## src/rtl/syn_div_counter_pkg.sv

```systemverilog
// Shared constants for the timing-chain counters.
// Latency: n/a (package only).
// Backpressure: n/a (package only).
//
// Contents:
//   MODE_WRAP / MODE_RELOAD : counter mode selectors for the AUTO_RELOAD parameter
//   WIDTH_MIN / WIDTH_MAX   : legal counter width range
//   width_ok()              : elaboration-time width check helper
package syn_div_counter_pkg;

  localparam bit MODE_WRAP   = 1'b0;
  localparam bit MODE_RELOAD = 1'b1;

  localparam int WIDTH_MIN = 1;
  localparam int WIDTH_MAX = 16;

  function automatic bit width_ok(input int w);
    return (w >= WIDTH_MIN) && (w <= WIDTH_MAX);
  endfunction

endpackage

```

## src/rtl/syn_div_counter.sv

```systemverilog
// Programmable divide-by-N / cascadable up-down counter stage with reload register.
// Latency: Q, QB, TCP update one CLK edge after inputs; CO is combinational (zero cycles).
// Backpressure: none; CI acts as count enable, CO feeds the next stage's CI in the same cycle.
//
// Ports:
//   CLK    rising-edge clock
//   RESET  synchronous active-high reset (overrides everything, including WR)
//   CLL    synchronous clear, active low
//   CI     count enable / carry-in
//   UP     1 = count up, 0 = count down
//   LD     load Q from D
//   WR     write D into the reload register
//   D      load / reload data
//   Q, QB  count value and its inverse
//   CO     CI & terminal-count (combinational)
//   TCP    registered one-cycle terminal-count pulse
module syn_div_counter
  import syn_div_counter_pkg::*;
#(
  parameter int               WIDTH       = 8,
  parameter bit               AUTO_RELOAD = MODE_RELOAD,
  parameter logic [WIDTH-1:0] RLD_INIT    = '0
) (
  input  logic             CLK,
  input  logic             RESET,
  input  logic             CLL,
  input  logic             CI,
  input  logic             UP,
  input  logic             LD,
  input  logic             WR,
  input  logic [WIDTH-1:0] D,
  output logic [WIDTH-1:0] Q,
  output logic [WIDTH-1:0] QB,
  output logic             CO,
  output logic             TCP
);

  if (!width_ok(WIDTH)) begin : g_bad_width
    $error("syn_div_counter: WIDTH out of range");
  end

  logic [WIDTH-1:0] q_r;
  logic [WIDTH-1:0] rld_r;
  logic             tcp_r;
  logic             tc;

  // Terminal count follows the current direction, so a direction change
  // re-targets TC in the same cycle.
  assign tc = UP ? (q_r == '1) : (q_r == '0);
  assign CO = CI & tc;

  always_ff @(posedge CLK) begin
    if (RESET) begin
      q_r   <= '0;
      rld_r <= RLD_INIT;
      tcp_r <= 1'b0;
    end else begin
      // Reload write is independent of the count path; a reload in this same
      // cycle still sees the old rld_r because of non-blocking update.
      if (WR) begin
        rld_r <= D;
      end

      tcp_r <= CI & tc & CLL & ~LD;

      if (!CLL) begin
        q_r <= '0;
      end else if (LD) begin
        q_r <= D;
      end else if (CI && tc && (AUTO_RELOAD == MODE_RELOAD)) begin
        q_r <= rld_r;
      end else if (CI) begin
        q_r <= UP ? (q_r + WIDTH'(1)) : (q_r - WIDTH'(1));
      end
    end
  end

  // Both outputs come from the one register, so QB never skews against Q.
  assign Q   = q_r;
  assign QB  = ~q_r;
  assign TCP = tcp_r;

endmodule

```

## config.mk

```make
export PLATFORM = ihp-sg13g2
export DESIGN_NAME = syn_div_counter
export DESIGN_NICKNAME = d
export VERILOG_FILES = /design/src/rtl/syn_div_counter_pkg.sv /design/src/rtl/syn_div_counter.sv
export SDC_FILE = /design/constraint.sdc
export NUM_CORES = 1
export LEC_CHECK = 0
export BUFFER_PORTS_ARGS = -buffer_cell sg13g2_buf_4
export CAP_MARGIN = 20
export CORE_ASPECT_RATIO = 1.1
export CORE_MARGIN = 20
export CORE_UTILIZATION = 25
export CTS_BUF_LIST = sg13g2_buf_16
export CTS_CLUSTER_DIAMETER = 200
export DETAILED_ROUTE_END_ITERATION = 10
export PLACE_DENSITY = 0.54
export REMOVE_ABC_BUFFERS = 1
export SYNTH_ARGS = -nofsm -noshare
export SYNTH_HDL_FRONTEND = slang
export SYNTH_SLANG_ARGS = --single-unit
```

## constraint.sdc

```tcl
create_clock -name CLK -period 3.2 [get_ports CLK]
set_input_delay 0.16 -clock CLK [delete_from_list [all_inputs] [get_ports CLK]]
set_output_delay 0.16 -clock CLK [all_outputs]
set_load 0.02 [all_outputs]
```

==> metrics list, run 1 <==
- R2R cell count: 6
* Total global-route track usage: around 3.6%
- The layout has 507 filler cells.
* Overall power after layout: approximately 0.7 mW
- Area occupied by multi-input gates: about 1000 um2
* Slew at the pin closest to its max-slew limit: 0.488 ns
- Final estimated routing congestion in global placement: 0.461
- Number of warnings printed during yosys synthesis: 1
- The largest individual stage delay along the critical path comes from the cell sg13g2_o21ai_1.
* Clock latency at the later pin of the worst-skew pair: ~0.13 ns
- Clock-pin slew was measured on the worst setup and hold paths at about 0.02 ns.
- In this run, the number of DRC markers left after iteration 0 of detailed routing was 45.
- In the finished design, the share of the clock period the worst path needs comes to between 50% and 60%.
* Die height: between 100 and 150 um
- Excluding fillers, the count of instances in the completed layout stands at ~190.
* Initial standard-cell utilization of the core: 25.9%
* Reg-to-reg critical path startpoint: Q[0]
- Biggest area consumer among synthesized cells: sg13g2_dfrbpq_1
* Syn-to-layout area delta: 41.5%
- In this run the tightest slew margin relative to its limit is approximately four fifths.
* Data arrival time at the worst-slack endpoint: about 1.7 ns
- The number of antenna violations at the first check in global routing was 0.
* Clock tree from TritonCTS: done
- Hold Violations, Final: 0
- Data required time of the worst path: roughly 3.2 ns
- Entering global routing, the biggest net connects 9 pins.
- Path category of the worst min-delay check: in -> reg
* Metal3 wire length: ~1600 um
- The max-slew violation count was 0.
* Post-route antenna net violation count: 0
- In this run the tool buffered the top-level ports with 32 buffer cells.
- Setup repair after global routing left no endpoint under its margin.
* Wire length of the first global-routing pass: ~6500 um
- Num CTS Buffers: 5
- Top post-synthesis cells by area: sg13g2_dfrbpq_1, sg13g2_a21oi_1, sg13g2_mux2_1
- Dividing the detail-routed via count by the number of cells gives between 5 and 6.
* Largest vdd supply drop: between 0.0015 and 0.002 V
- Share of layout cells above drive strength 1: 20.9%
- CP Launch Type: register
- Net total in the final layout: about 200
- Worst setup path startpoint: Q[0]
- Number of synthesized register bits: 17
- After detailed placement, the total cell area comes to between 2000 and 3000 um2.
- Routed length per placed instance: about 23 um
- Fmax achieved: roughly 590 MHz
* FF/Latch Area: roughly 830 um2
- Total length of routed wires: about 4300 um
- Remaining global-route overflow: 0
- The core region is 7660 um2.
- Counting instances in the post-synthesis netlist gives the leading cell types as sg13g2_a21oi_1, sg13g2_dfrbpq_1, sg13g2_nand2_1.
- CTS-repair resized insts: 0
- The number of global-route vias before repair came to roughly 1000.
- For this block, wires on Metal2 add up to between 2000 and 3000 um.
- Finished Cell Area: 2810 um2
- Walking the worst path, the cells encountered are nor4_2, nand3_1, o21ai_1, buf_1, mux2_1, a21o_1.
- Time the final worst path needs with I/O delays and setup: 1.69 ns
- Count of final setup violators: 0
* CTS H-tree lvls: 2
- The critical path is of the reg -> reg type.
- Primary FF master, synth: sg13g2_dfrbpq_1
- Number of core rows: 24
- Mapped cell area: approximately 2000 um2
- Max-cap violations in this run came to 0.
* Floorplan die width: about 120 um
- Summing over every cut layer, the via total after detailed routing is just over 1000.
- After clock tree synthesis, the flow added hold-fix buffers numbering 0.
- Run status: complete, no violations
- The worst setup path is captured at a register.
* Number of clock sinks seen by CTS: 17
* Worst Min Path Start: D[6]
- Final setup TNS: 0 ns
* Leak Pwr: about 320 nW
- Along the worst path, the maximum fanout reaches 8.
- A synthesized cell averages between 10 and 15 um2.
- HPWL after detailed placement: roughly 3600 um
* Tap cells: 0
- # Post-CTS Setup Buffers: 0
- The clock arrives with around 0.0017 ns of skew.
- Synthesis produced between 100 and 150 cells.
* Count of placed standard cells including taps: ~180
- The die covers 16700 um2.
- Metal4 wire length: about 2 um
* Hold Crit Depth: 3
* Netlist cell types: 24
- In this design, the stage delay of the slowest critical-path cell is about 0.32 ns.
- For this run, the register share of the synthesized area comes to between 40% and 50%.
* Diodes inserted: 0
- Max-fanout violation count: 0
- The cell sitting at the root of the clock tree is a sg13g2_buf_16.
- 33 I/O pins were placed.
- PwrDens: ~250 nW/um2
* Total DRC errors in the routed layout: 0
* Number of iterations in the first detailed-routing pass: 4
- The clock passes through at most 2 buffers.
* Share of Yosys cell area claimed by the top area cell type: a little over two fifths
-- per-stage QoR --
stage | setup WS (ns) | utilization, % | hold slack [ns]
6_report | 1.51 | 36.6 | 0.207
3_3_place_gp | 1.59 | 33.5 | 0.298
2_1_floorplan | 1.71 | - | 0.213
4_1_cts | 1.51 | 36.6 | 0.203
5_1_grt | 1.42 | 36.6 | 0.204
3_5_place_dp | 1.52 | 33.5 | 0.302
-- where the power goes --
group          switching [mW]  internal (mW)
registers             0.00716          0.301
clock network          0.0787          0.230
logic                  0.0411         0.0458
-- final timing paths --
kind	end	slack, ns
max	Q[3]	1.51
min	rld_r[6]	0.21
max reg2reg	Q[3]	1.51
min reg2reg	rld_r[5]	0.31
-- sequential cells by signal (all words and copies together) (netlist names) --
signal  count
Q           8
rld_r       8
TCP         1
-- worst max-delay path, delay by kind of cell, from the launching register on --
family	cells	cell delay [ns]
DFF	1	0.24
buffers and inverters	1	0.21
muxes	1	0.19
and+or+nand+nor	2	0.50
AOI/OAI and AO/OA	2	0.43
-- area by class of cell --
| type | instances | share of cell area, % |
|---|---|---|
| Clock buffer | 5 | 8.07 |
| Clock inverter | 3 | 0.581 |
| Inverter | 10 | 1.94 |
| Multi-Input combinational cell | 99 | 36.8 |
| Sequential cell | 17 | 29.7 |
| Tie cell | 17 | 4.39 |
| Timing Repair Buffer | 40 | 18.6 |
-- logic make-up after synthesis --
group	synth area share, %
xor gates and xnor gates	5.85
and+or+nand+nor	23.4
DFF	42.0
AOI/OAI and AO/OA	16.3
buffers and inverters	5.67
other	0.366
muxes	6.49
-- layer usage --
metal | share of wire (%) | vias to the layer above | global-route usage (%)
Metal1 | - | 563 | -
Metal2 | 62 | 444 | 10.2
Metal3 | 38 | 2 | 5.08
Metal4 | 0.046 | 0 | 0
Metal5 | 0 | - | 0
-- cell usage in the layout (no fill, tap or decap), drive strengths merged, types with 8 or more instances in the layout --
cell type   n
nor2        9
buf        45
a21oi      17
inv        13
nand2b     10
dfrbpq     17
tiehi      17
a21o        8
nand2      11
nor3       10
No activity file was read; power rests on OpenSTA's default activity.
==> run 2, diff against run 1 <==
Settings changed: ABC_AREA from default to 1.
Clock period 3.2 ns to 1.65 ns, I/O delays scaled along.
==> run 2 against run 1 <==
Critical path depth is 1 higher. Cell area is 2.8% higher. Global-route usage is 0.51 points higher. Sequential share of layout area is 0.82 points lower. Sequential power is 94% higher. Critical endpoint is now CO.
==> metrics list, run 2 <==
* Run status: complete, no violations
- Setup violations remaining at the end of the flow were counted as 0.
* Number of synthesized register bits: 17
- Path category of the worst min-delay check: in -> reg
- For the worst setup path, the data required time is approximately 1.6 ns.
- In this run, post-CTS hold repair placed 0 buffers.
- The floorplan has 24 rows.
- Number of DRC markers in iteration 0: between 40 and 50
- Unrepaired setup endpoints after global routing: false
* Buffer type at the clock tree root: sg13g2_buf_16
- Share of Yosys cell area claimed by the top area cell type: between 40% and 50%
- # Post-CTS Setup Buffers: 0
* Busiest layer in global routing: Metal2
- # IOs: 33
- Of the synthesized area, sequential elements account for between 40% and 50%.
- The clock network accounts for 43.6% of the total power.
- Total global-route track usage: ~4.2%
- Slew at the pin closest to its max-slew limit: around 0.19 ns
- Setup CP Type: reg -> out
- Time the final worst path needs with I/O delays and setup: roughly 1.3 ns
- Number of global-route vias before repair: between 1000 and 1500
- The worst setup path is launched from a register.
- Detail-routed via count per cell: 5.35
* Post-route antenna net violation count: 0
- Internal power summed over all cells: 1.11 mW
- FF/Latch Area: around 830 um2
* Post-detailed-placement cell area: around 2600 um2
* Wire length of the first global-routing pass: between 7000 and 8000 um
- After synthesis, the cell types taking the most area are sg13g2_dfrbpq_1, sg13g2_a21oi_1, sg13g2_o21ai_1.
- Total length of routed wires: 4910 um
- Proportion of power drawn by combinational gates: between 10% and 20%
- Fmax achieved: between 700 and 800 MHz
- The library cells used most frequently in the layout, excluding fill and tap cells, are sg13g2_buf_4, sg13g2_a21oi_1, sg13g2_inv_1, sg13g2_o21ai_1.
- Routed length per placed instance: between 20 and 25 um
- Final estimated routing congestion in global placement: 0.474
* Via count: about 1100
* Number of antenna violations at the first check in global routing: 0
- Number of slew-limit violations in the final report: 0
* Diodes inserted: 0
- The core region is approximately 7800 um2.
* Total die area: 17200 um2
- Leaving out fill and tap cells, the most frequent cell in the layout is sg13g2_buf_4.
* Net total in the final layout: roughly 220
- Global routing consumed, on the Metal2 layer, between 10 and 15% of the routing resources.
- Worst hold margin: between 0.1 and 0.15 ns
- Worst rel slew slack: roughly 93%
* Fraction of power spent switching nets: between 10% and 20%
- sg13g2_dfrbpq_1 takes more of the synthesized area than any other cell.
* Max FO, Critical Path: 8
- Die height: between 100 and 150 um
- Final setup TNS: 0 ns
* DP Worst Slack: ~0.41 ns
- Buffers placed on the I/O ports in this run total 32.
- In this run the cell area of the synthesized design comes to about 2100 um2.
- Leak Pwr: between 300 and 400 nW
- Num CTS Buffers: 5
- Metal3 layer usage reported by global route: roughly 6.3%
- Share of the clock period used by the worst path: 76.7%
- Clock tree from TritonCTS: done
- For this run, the detailed router's first-pass iteration total came to 4.
* Share of layout cells above drive strength 1: between 20% and 30%
- Across the VDD grid, the largest voltage drop is around 0.0029 V.
- Top cell types by occurrence after synthesis: sg13g2_a21oi_1, sg13g2_inv_1, sg13g2_o21ai_1
* Hold Violations, Final: 0
- In this run the number of H-tree levels came out at 2.
* Skew final: 0.000429 ns
* Register share of total power: about 44%
* Average cell area after synthesis: 14.2 um2
- Among all flip-flop cells after synthesis, the most frequent one is sg13g2_dfrbpq_1.
- HPWL after detailed placement: 4160 um
- Utilization after layout: 36.9%
- In the final layout, the multi-input gates occupy about 1100 um2.
- CTS-repair resized insts: 0
- After global routing the overflow that remains totals 0.
- The max-fanout violation count is 0.
- Number of buffers on the longest clock path: 2
* Pin count of the biggest net entering global routing: 9
- The initial utilization of the core area, before any placement, comes to 26.6%.
- Relative to the synthesized area, the layout overhead comes to 38.8%.
- Number of warnings printed during yosys synthesis: 1
- Finished Cell Area: 2890 um2
- STA puts the critical path data arrival time at around 1.2 ns.
- In this run the power density over the cells is around 470 nW/um2.
* Clock latency at the later pin of the worst-skew pair: ~0.13 ns
- Global routing consumed, on the Metal4 layer, 0% of the routing resources.
* Category of the worst setup path capture point: primary output
- Mapped Cells: between 100 and 150
- Counting distinct cell types in the post-synthesis netlist gives 28.
* Count of fill cells added during filler insertion: 530
- The analysis attributes to net switching a power of approximately 0.26 mW.
* Number of maximum-capacitance violations: 0
* Most frequent cell after synthesis: sg13g2_a21oi_1
* Tap cells: 0
- After clock tree synthesis, the clock-pin slew on the worst setup and hold paths is 0.02 ns.
* Floorplan die width: approximately 130 um
* Total DRC errors in the routed layout: 0
* Number of clock sinks seen by CTS: 17
- Setup slack of the critical path after layout: about 0.38 ns
run 2: cell count changes after synthesis, moves of 4 or more:
| cell | before | now |
|---|---|---|
| sg13g2_nor3_1 | 10 | 2 |
| sg13g2_inv_1 | 10 | 20 |
| sg13g2_buf_1 | 6 | 1 |
| sg13g2_a22oi_1 | 2 | 8 |
| sg13g2_and2_1 | 4 | 0 |
| sg13g2_mux2_1 | 6 | 0 |
| sg13g2_a21o_1 | 8 | 1 |
| sg13g2_nand3_1 | 3 | 7 |
| sg13g2_nand2_2 | 0 | 7 |
| sg13g2_o21ai_1 | 5 | 18 |
| sg13g2_nand2b_1 | 10 | 2 |
| sg13g2_a21oi_1 | 17 | 26 |
| sg13g2_nor2_1 | 9 | 4 |
run 2: layout make-up:
cell class | instances | share of cell area, %
inverters | 22 | 4.27
multi-input cells | 104 | 36.4
tie cells | 17 | 4.27
clock buffers | 5 | 7.85
flip-flops and latches | 17 | 28.8
repair buffers | 39 | 17.8
clock inverters | 3 | 0.565
run 2: cell families (layout without fill, tap and decap cells):
group           after synthesis  in the layout  synth area share [%]
other cells                   1             17                 0.349
xor+xnor                      9              9                  6.28
flops                        17             17                  40.0
simple gates                 41             41                  19.5
compound gates               54             54                  24.7
buf+inv                      25             69                  9.16
run 2: power groups by stage:
stage	logic [mW]	registers, mW	clock network (mW)
detailed placement	0.175	0.601	0
floorplan	0.0952	0.601	0
finish	0.173	0.596	0.596
global route	0.193	0.599	0.621
CTS	0.176	0.597	0.605
global placement	0.176	0.600	0
run 2: worst max-delay path, stage by stage (launching register included):
cell	delay (ns)
sg13g2_dfrbpq_1	0.28
sg13g2_inv_1	0.08
sg13g2_nor3_1	0.17
sg13g2_nand3_1	0.14
sg13g2_nand2_2	0.09
sg13g2_nand2_2	0.09
sg13g2_inv_2	0.08
sg13g2_buf_4	0.12
run 2: final timing paths:
kind / from / cells after the start / slack (ns) / to
max: Q[2] / 7 / 0.38 / CO
min: WR / 2 / 0.11 / rld_r[0]
max reg2reg: Q[2] / 10 / 0.42 / Q[7]
min reg2reg: rld_r[6] / 2 / 0.29 / rld_r[6]
run 2: stage by stage:
stage | total power, mW | std cells
finish | 1.37 | 207
global route | 1.41 | 207
CTS | 1.38 | 207
detailed placement | 0.775 | 199
global placement | 0.776 | 199
floorplan | 0.696 | 160
run 2: routing by layer:
layer   up-vias  part of all wire, %  wire length (um)
Metal5        -                    0                 0
Metal3       14                   42              2080
Metal2      480                   56              2740
Metal1      614                    -                 -
Metal4        0                  1.9                94
==> run 3, diff against run 2 <==
Settings changed: PLACE_DENSITY 0.54 to 0.56.
Clock period 1.65 ns to 1.15 ns, I/O delays scaled along.
==> run 3 against run 2 <==
Combinational power increased by 81%. Non-clock buffer count increased by 29. Die area unchanged. Hold slack got worse by 0.025 ns. Cell area increased by 12%. Cell count increased by 14%. Largest power group is now the clock network.
==> metrics list, run 3 (synthesis gave the netlist of run 2 again) <==
- The initial utilization of the core area, before any placement, comes to about a quarter.
- The startpoint identified for the worst hold timing path is WR.
- For this design the ratio of total power to cell area is about 630 nW/um2.
- Setup repair after global routing could not meet its margin everywhere.
- Counting I/O delays and the setup requirement, the final critical path takes 1.13 ns.
* Data arrival time at the worst-slack endpoint: 1.13 ns
* HPWL after detailed placement: 4330 um
- Remaining global-route overflow: 0
* Total length of routed wires: approximately 5400 um
* # IOs: 33
* Final estimated routing congestion in global placement: ~0.49
* Utilization after layout: 41.2%
- In this run the static leakage power is 307 nW.
- Worst rel slew slack: between 90 and 100%
- Max FO, Critical Path: 6
* Number of DRC markers in iteration 0: 32
- At the placement stage, the worst setup path has a slack of -0.0189 ns.
- Clock tree synthesis found a total of 17 sinks.
* Tap cells: 0
- Data required time of the worst path: between 1 and 1.5 ns
- Pin count of the biggest net entering global routing: 9
- Count of fill cells added during filler insertion: between 500 and 600
- The hold violation total from the final report is 0.
- The die is 127 um wide.
- Setup violations remaining at the end of the flow were counted as 0.
* Number of global-route vias before repair: 1227
- The floorplan has 24 rows.
* Number of buffers on the longest clock path: 2
- Category of the worst setup path capture point: register
* Slew at the pin closest to its max-slew limit: 0.181 ns
- At the later pin of the worst-skew pair, clock insertion delay measures roughly 0.14 ns.
- In this run, CTS created clock tree buffers numbering 5.
- Share of layout cells above drive strength 1: a little under a third
- Buffers placed on the I/O ports in this run total 32.
- CTS H-tree lvls: 2
* Post-route antenna net violation count: 0
- Buffer type at the clock tree root: sg13g2_buf_16
- The worst hold path belongs to the class in -> reg.
- Number of iterations in the first detailed-routing pass: 4
- The die covers about 17000 um2.
* Reg-to-reg critical path startpoint: Q[3]
- Share of the clock period used by the worst path: between 90% and 100%
- Total DRC errors in the routed layout: 0
- Clock tree from TritonCTS: done
- Core area: a little under 8000 um2
* Cts hold-fix bufs: 0
- Relative to the synthesized area, the layout overhead comes to 55.2%.
- After the last flow step, the layout net total stands at between 200 and 300.
- Routed length per placed instance: between 20 and 25 um
- On the final layout, the worst clock skew is roughly 0.0027 ns.
* Overall power after layout: a little over 2 mW
- The max-fanout violation count is 0.
- The number of antenna violations at the first check in global routing is 0.
- The repair_antennas step left the layout with diodes totalling 0.
- Wire length of the first global-routing pass: about 7900 um
- In the routed layout, each cell is associated on average with a via count of approximately 5.2.
- Worst hold margin: between 0.08 and 0.09 ns
- Number of maximum-capacitance violations: 0
- The run finished with clean final reports.
- The routed layout has 1224 vias.
* Setup slack of the critical path after layout: between 0.02 and 0.025 ns
- Total global-route track usage: 4.40%
- Static timing analysis puts the maximum clock frequency at about 900 MHz.
- The critical path starts at Q[3].
- STA classifies the critical path startpoint as a register.
- Setup CP Type: reg -> reg
- The max-slew violation count was 0.
* Clk slew on worst S/H paths: about 0.020 ns
- Die height: about 140 um
- Leaving out fill and tap cells, the most frequent cell in the layout is sg13g2_buf_4.
- IR analysis of the VDD net gives a maximum drop of between 0.009 and 0.01 V.
- Most used cells in the layout excluding fill and tap cells: sg13g2_buf_4, sg13g2_buf_1, sg13g2_a21oi_1, sg13g2_inv_1, sg13g2_o21ai_1
## run 3: changes by cell type in the layout (fill, tap and decap cells not counted), sizes merged
cell / before / now
buf: 44 / 73
## run 3: final timing paths
| kind | endpoint | slack (ns) | cells after the start |
|---|---|---|---|
| max | Q[1] | 0.02 | 10 |
| min | rld_r[0] | 0.08 | 2 |
| max reg2reg | Q[1] | 0.02 | 10 |
| min reg2reg | rld_r[5] | 0.30 | 2 |
## run 3: cell type report
cell class | count | area [um2] | area share [%]
Clock buffer | 5 | 227 | 7.02
Clock inverter | 3 | 16.3 | 0.506
Inverter | 22 | 136 | 4.21
Multi-Input combinational cell | 104 | 1060 | 32.9
Sequential cell | 17 | 842 | 26.1
Tie cell | 17 | 123 | 3.82
Timing Repair Buffer | 68 | 822 | 25.4
## run 3: layer usage
layer / routed length, um / global-route usage [%]
Metal5: 0 / 0
Metal4: 59 / 0
Metal3: 2260 / 6.50
Metal2: 3050 / 11.8
## run 3: timing repair
item / in CTS / in global routing
setup buffers: 4 / 5
gates resized for setup: 12 / 12
endpoints found under the setup margin: 3 / 10
pin swaps: 3 / 9
## run 3: worst max-delay path: stages (launching register included)
cell and delay [ns]:
sg13g2_dfrbpq_2 0.21, sg13g2_nor2_2 0.08, sg13g2_nand2_1 0.08, sg13g2_nor2b_2 0.07, sg13g2_nand4_1 0.12, sg13g2_nand2_2 0.08, sg13g2_buf_2 0.10, sg13g2_buf_8 0.07
sg13g2_a21oi_2 0.05, sg13g2_o21ai_1 0.05, sg13g2_a21oi_1 0.08
## run 3: metrics by stage
stage          instance area [um2]  instances  TNS (ns)
6_report                      3230        236         0
5_1_grt                       3230        236    -0.262
4_1_cts                       3130        231  -0.00277
3_5_place_dp                  2810        219   -0.0189
3_3_place_gp                  2810        219   -0.0653
2_1_floorplan                 2130        160    -0.316
## run 3: where the power goes
part	switching (mW)	internal, mW
Clock	0.230	0.640
Combinational	0.161	0.152
Sequential	0.0139	0.841
Total	0.405	1.63
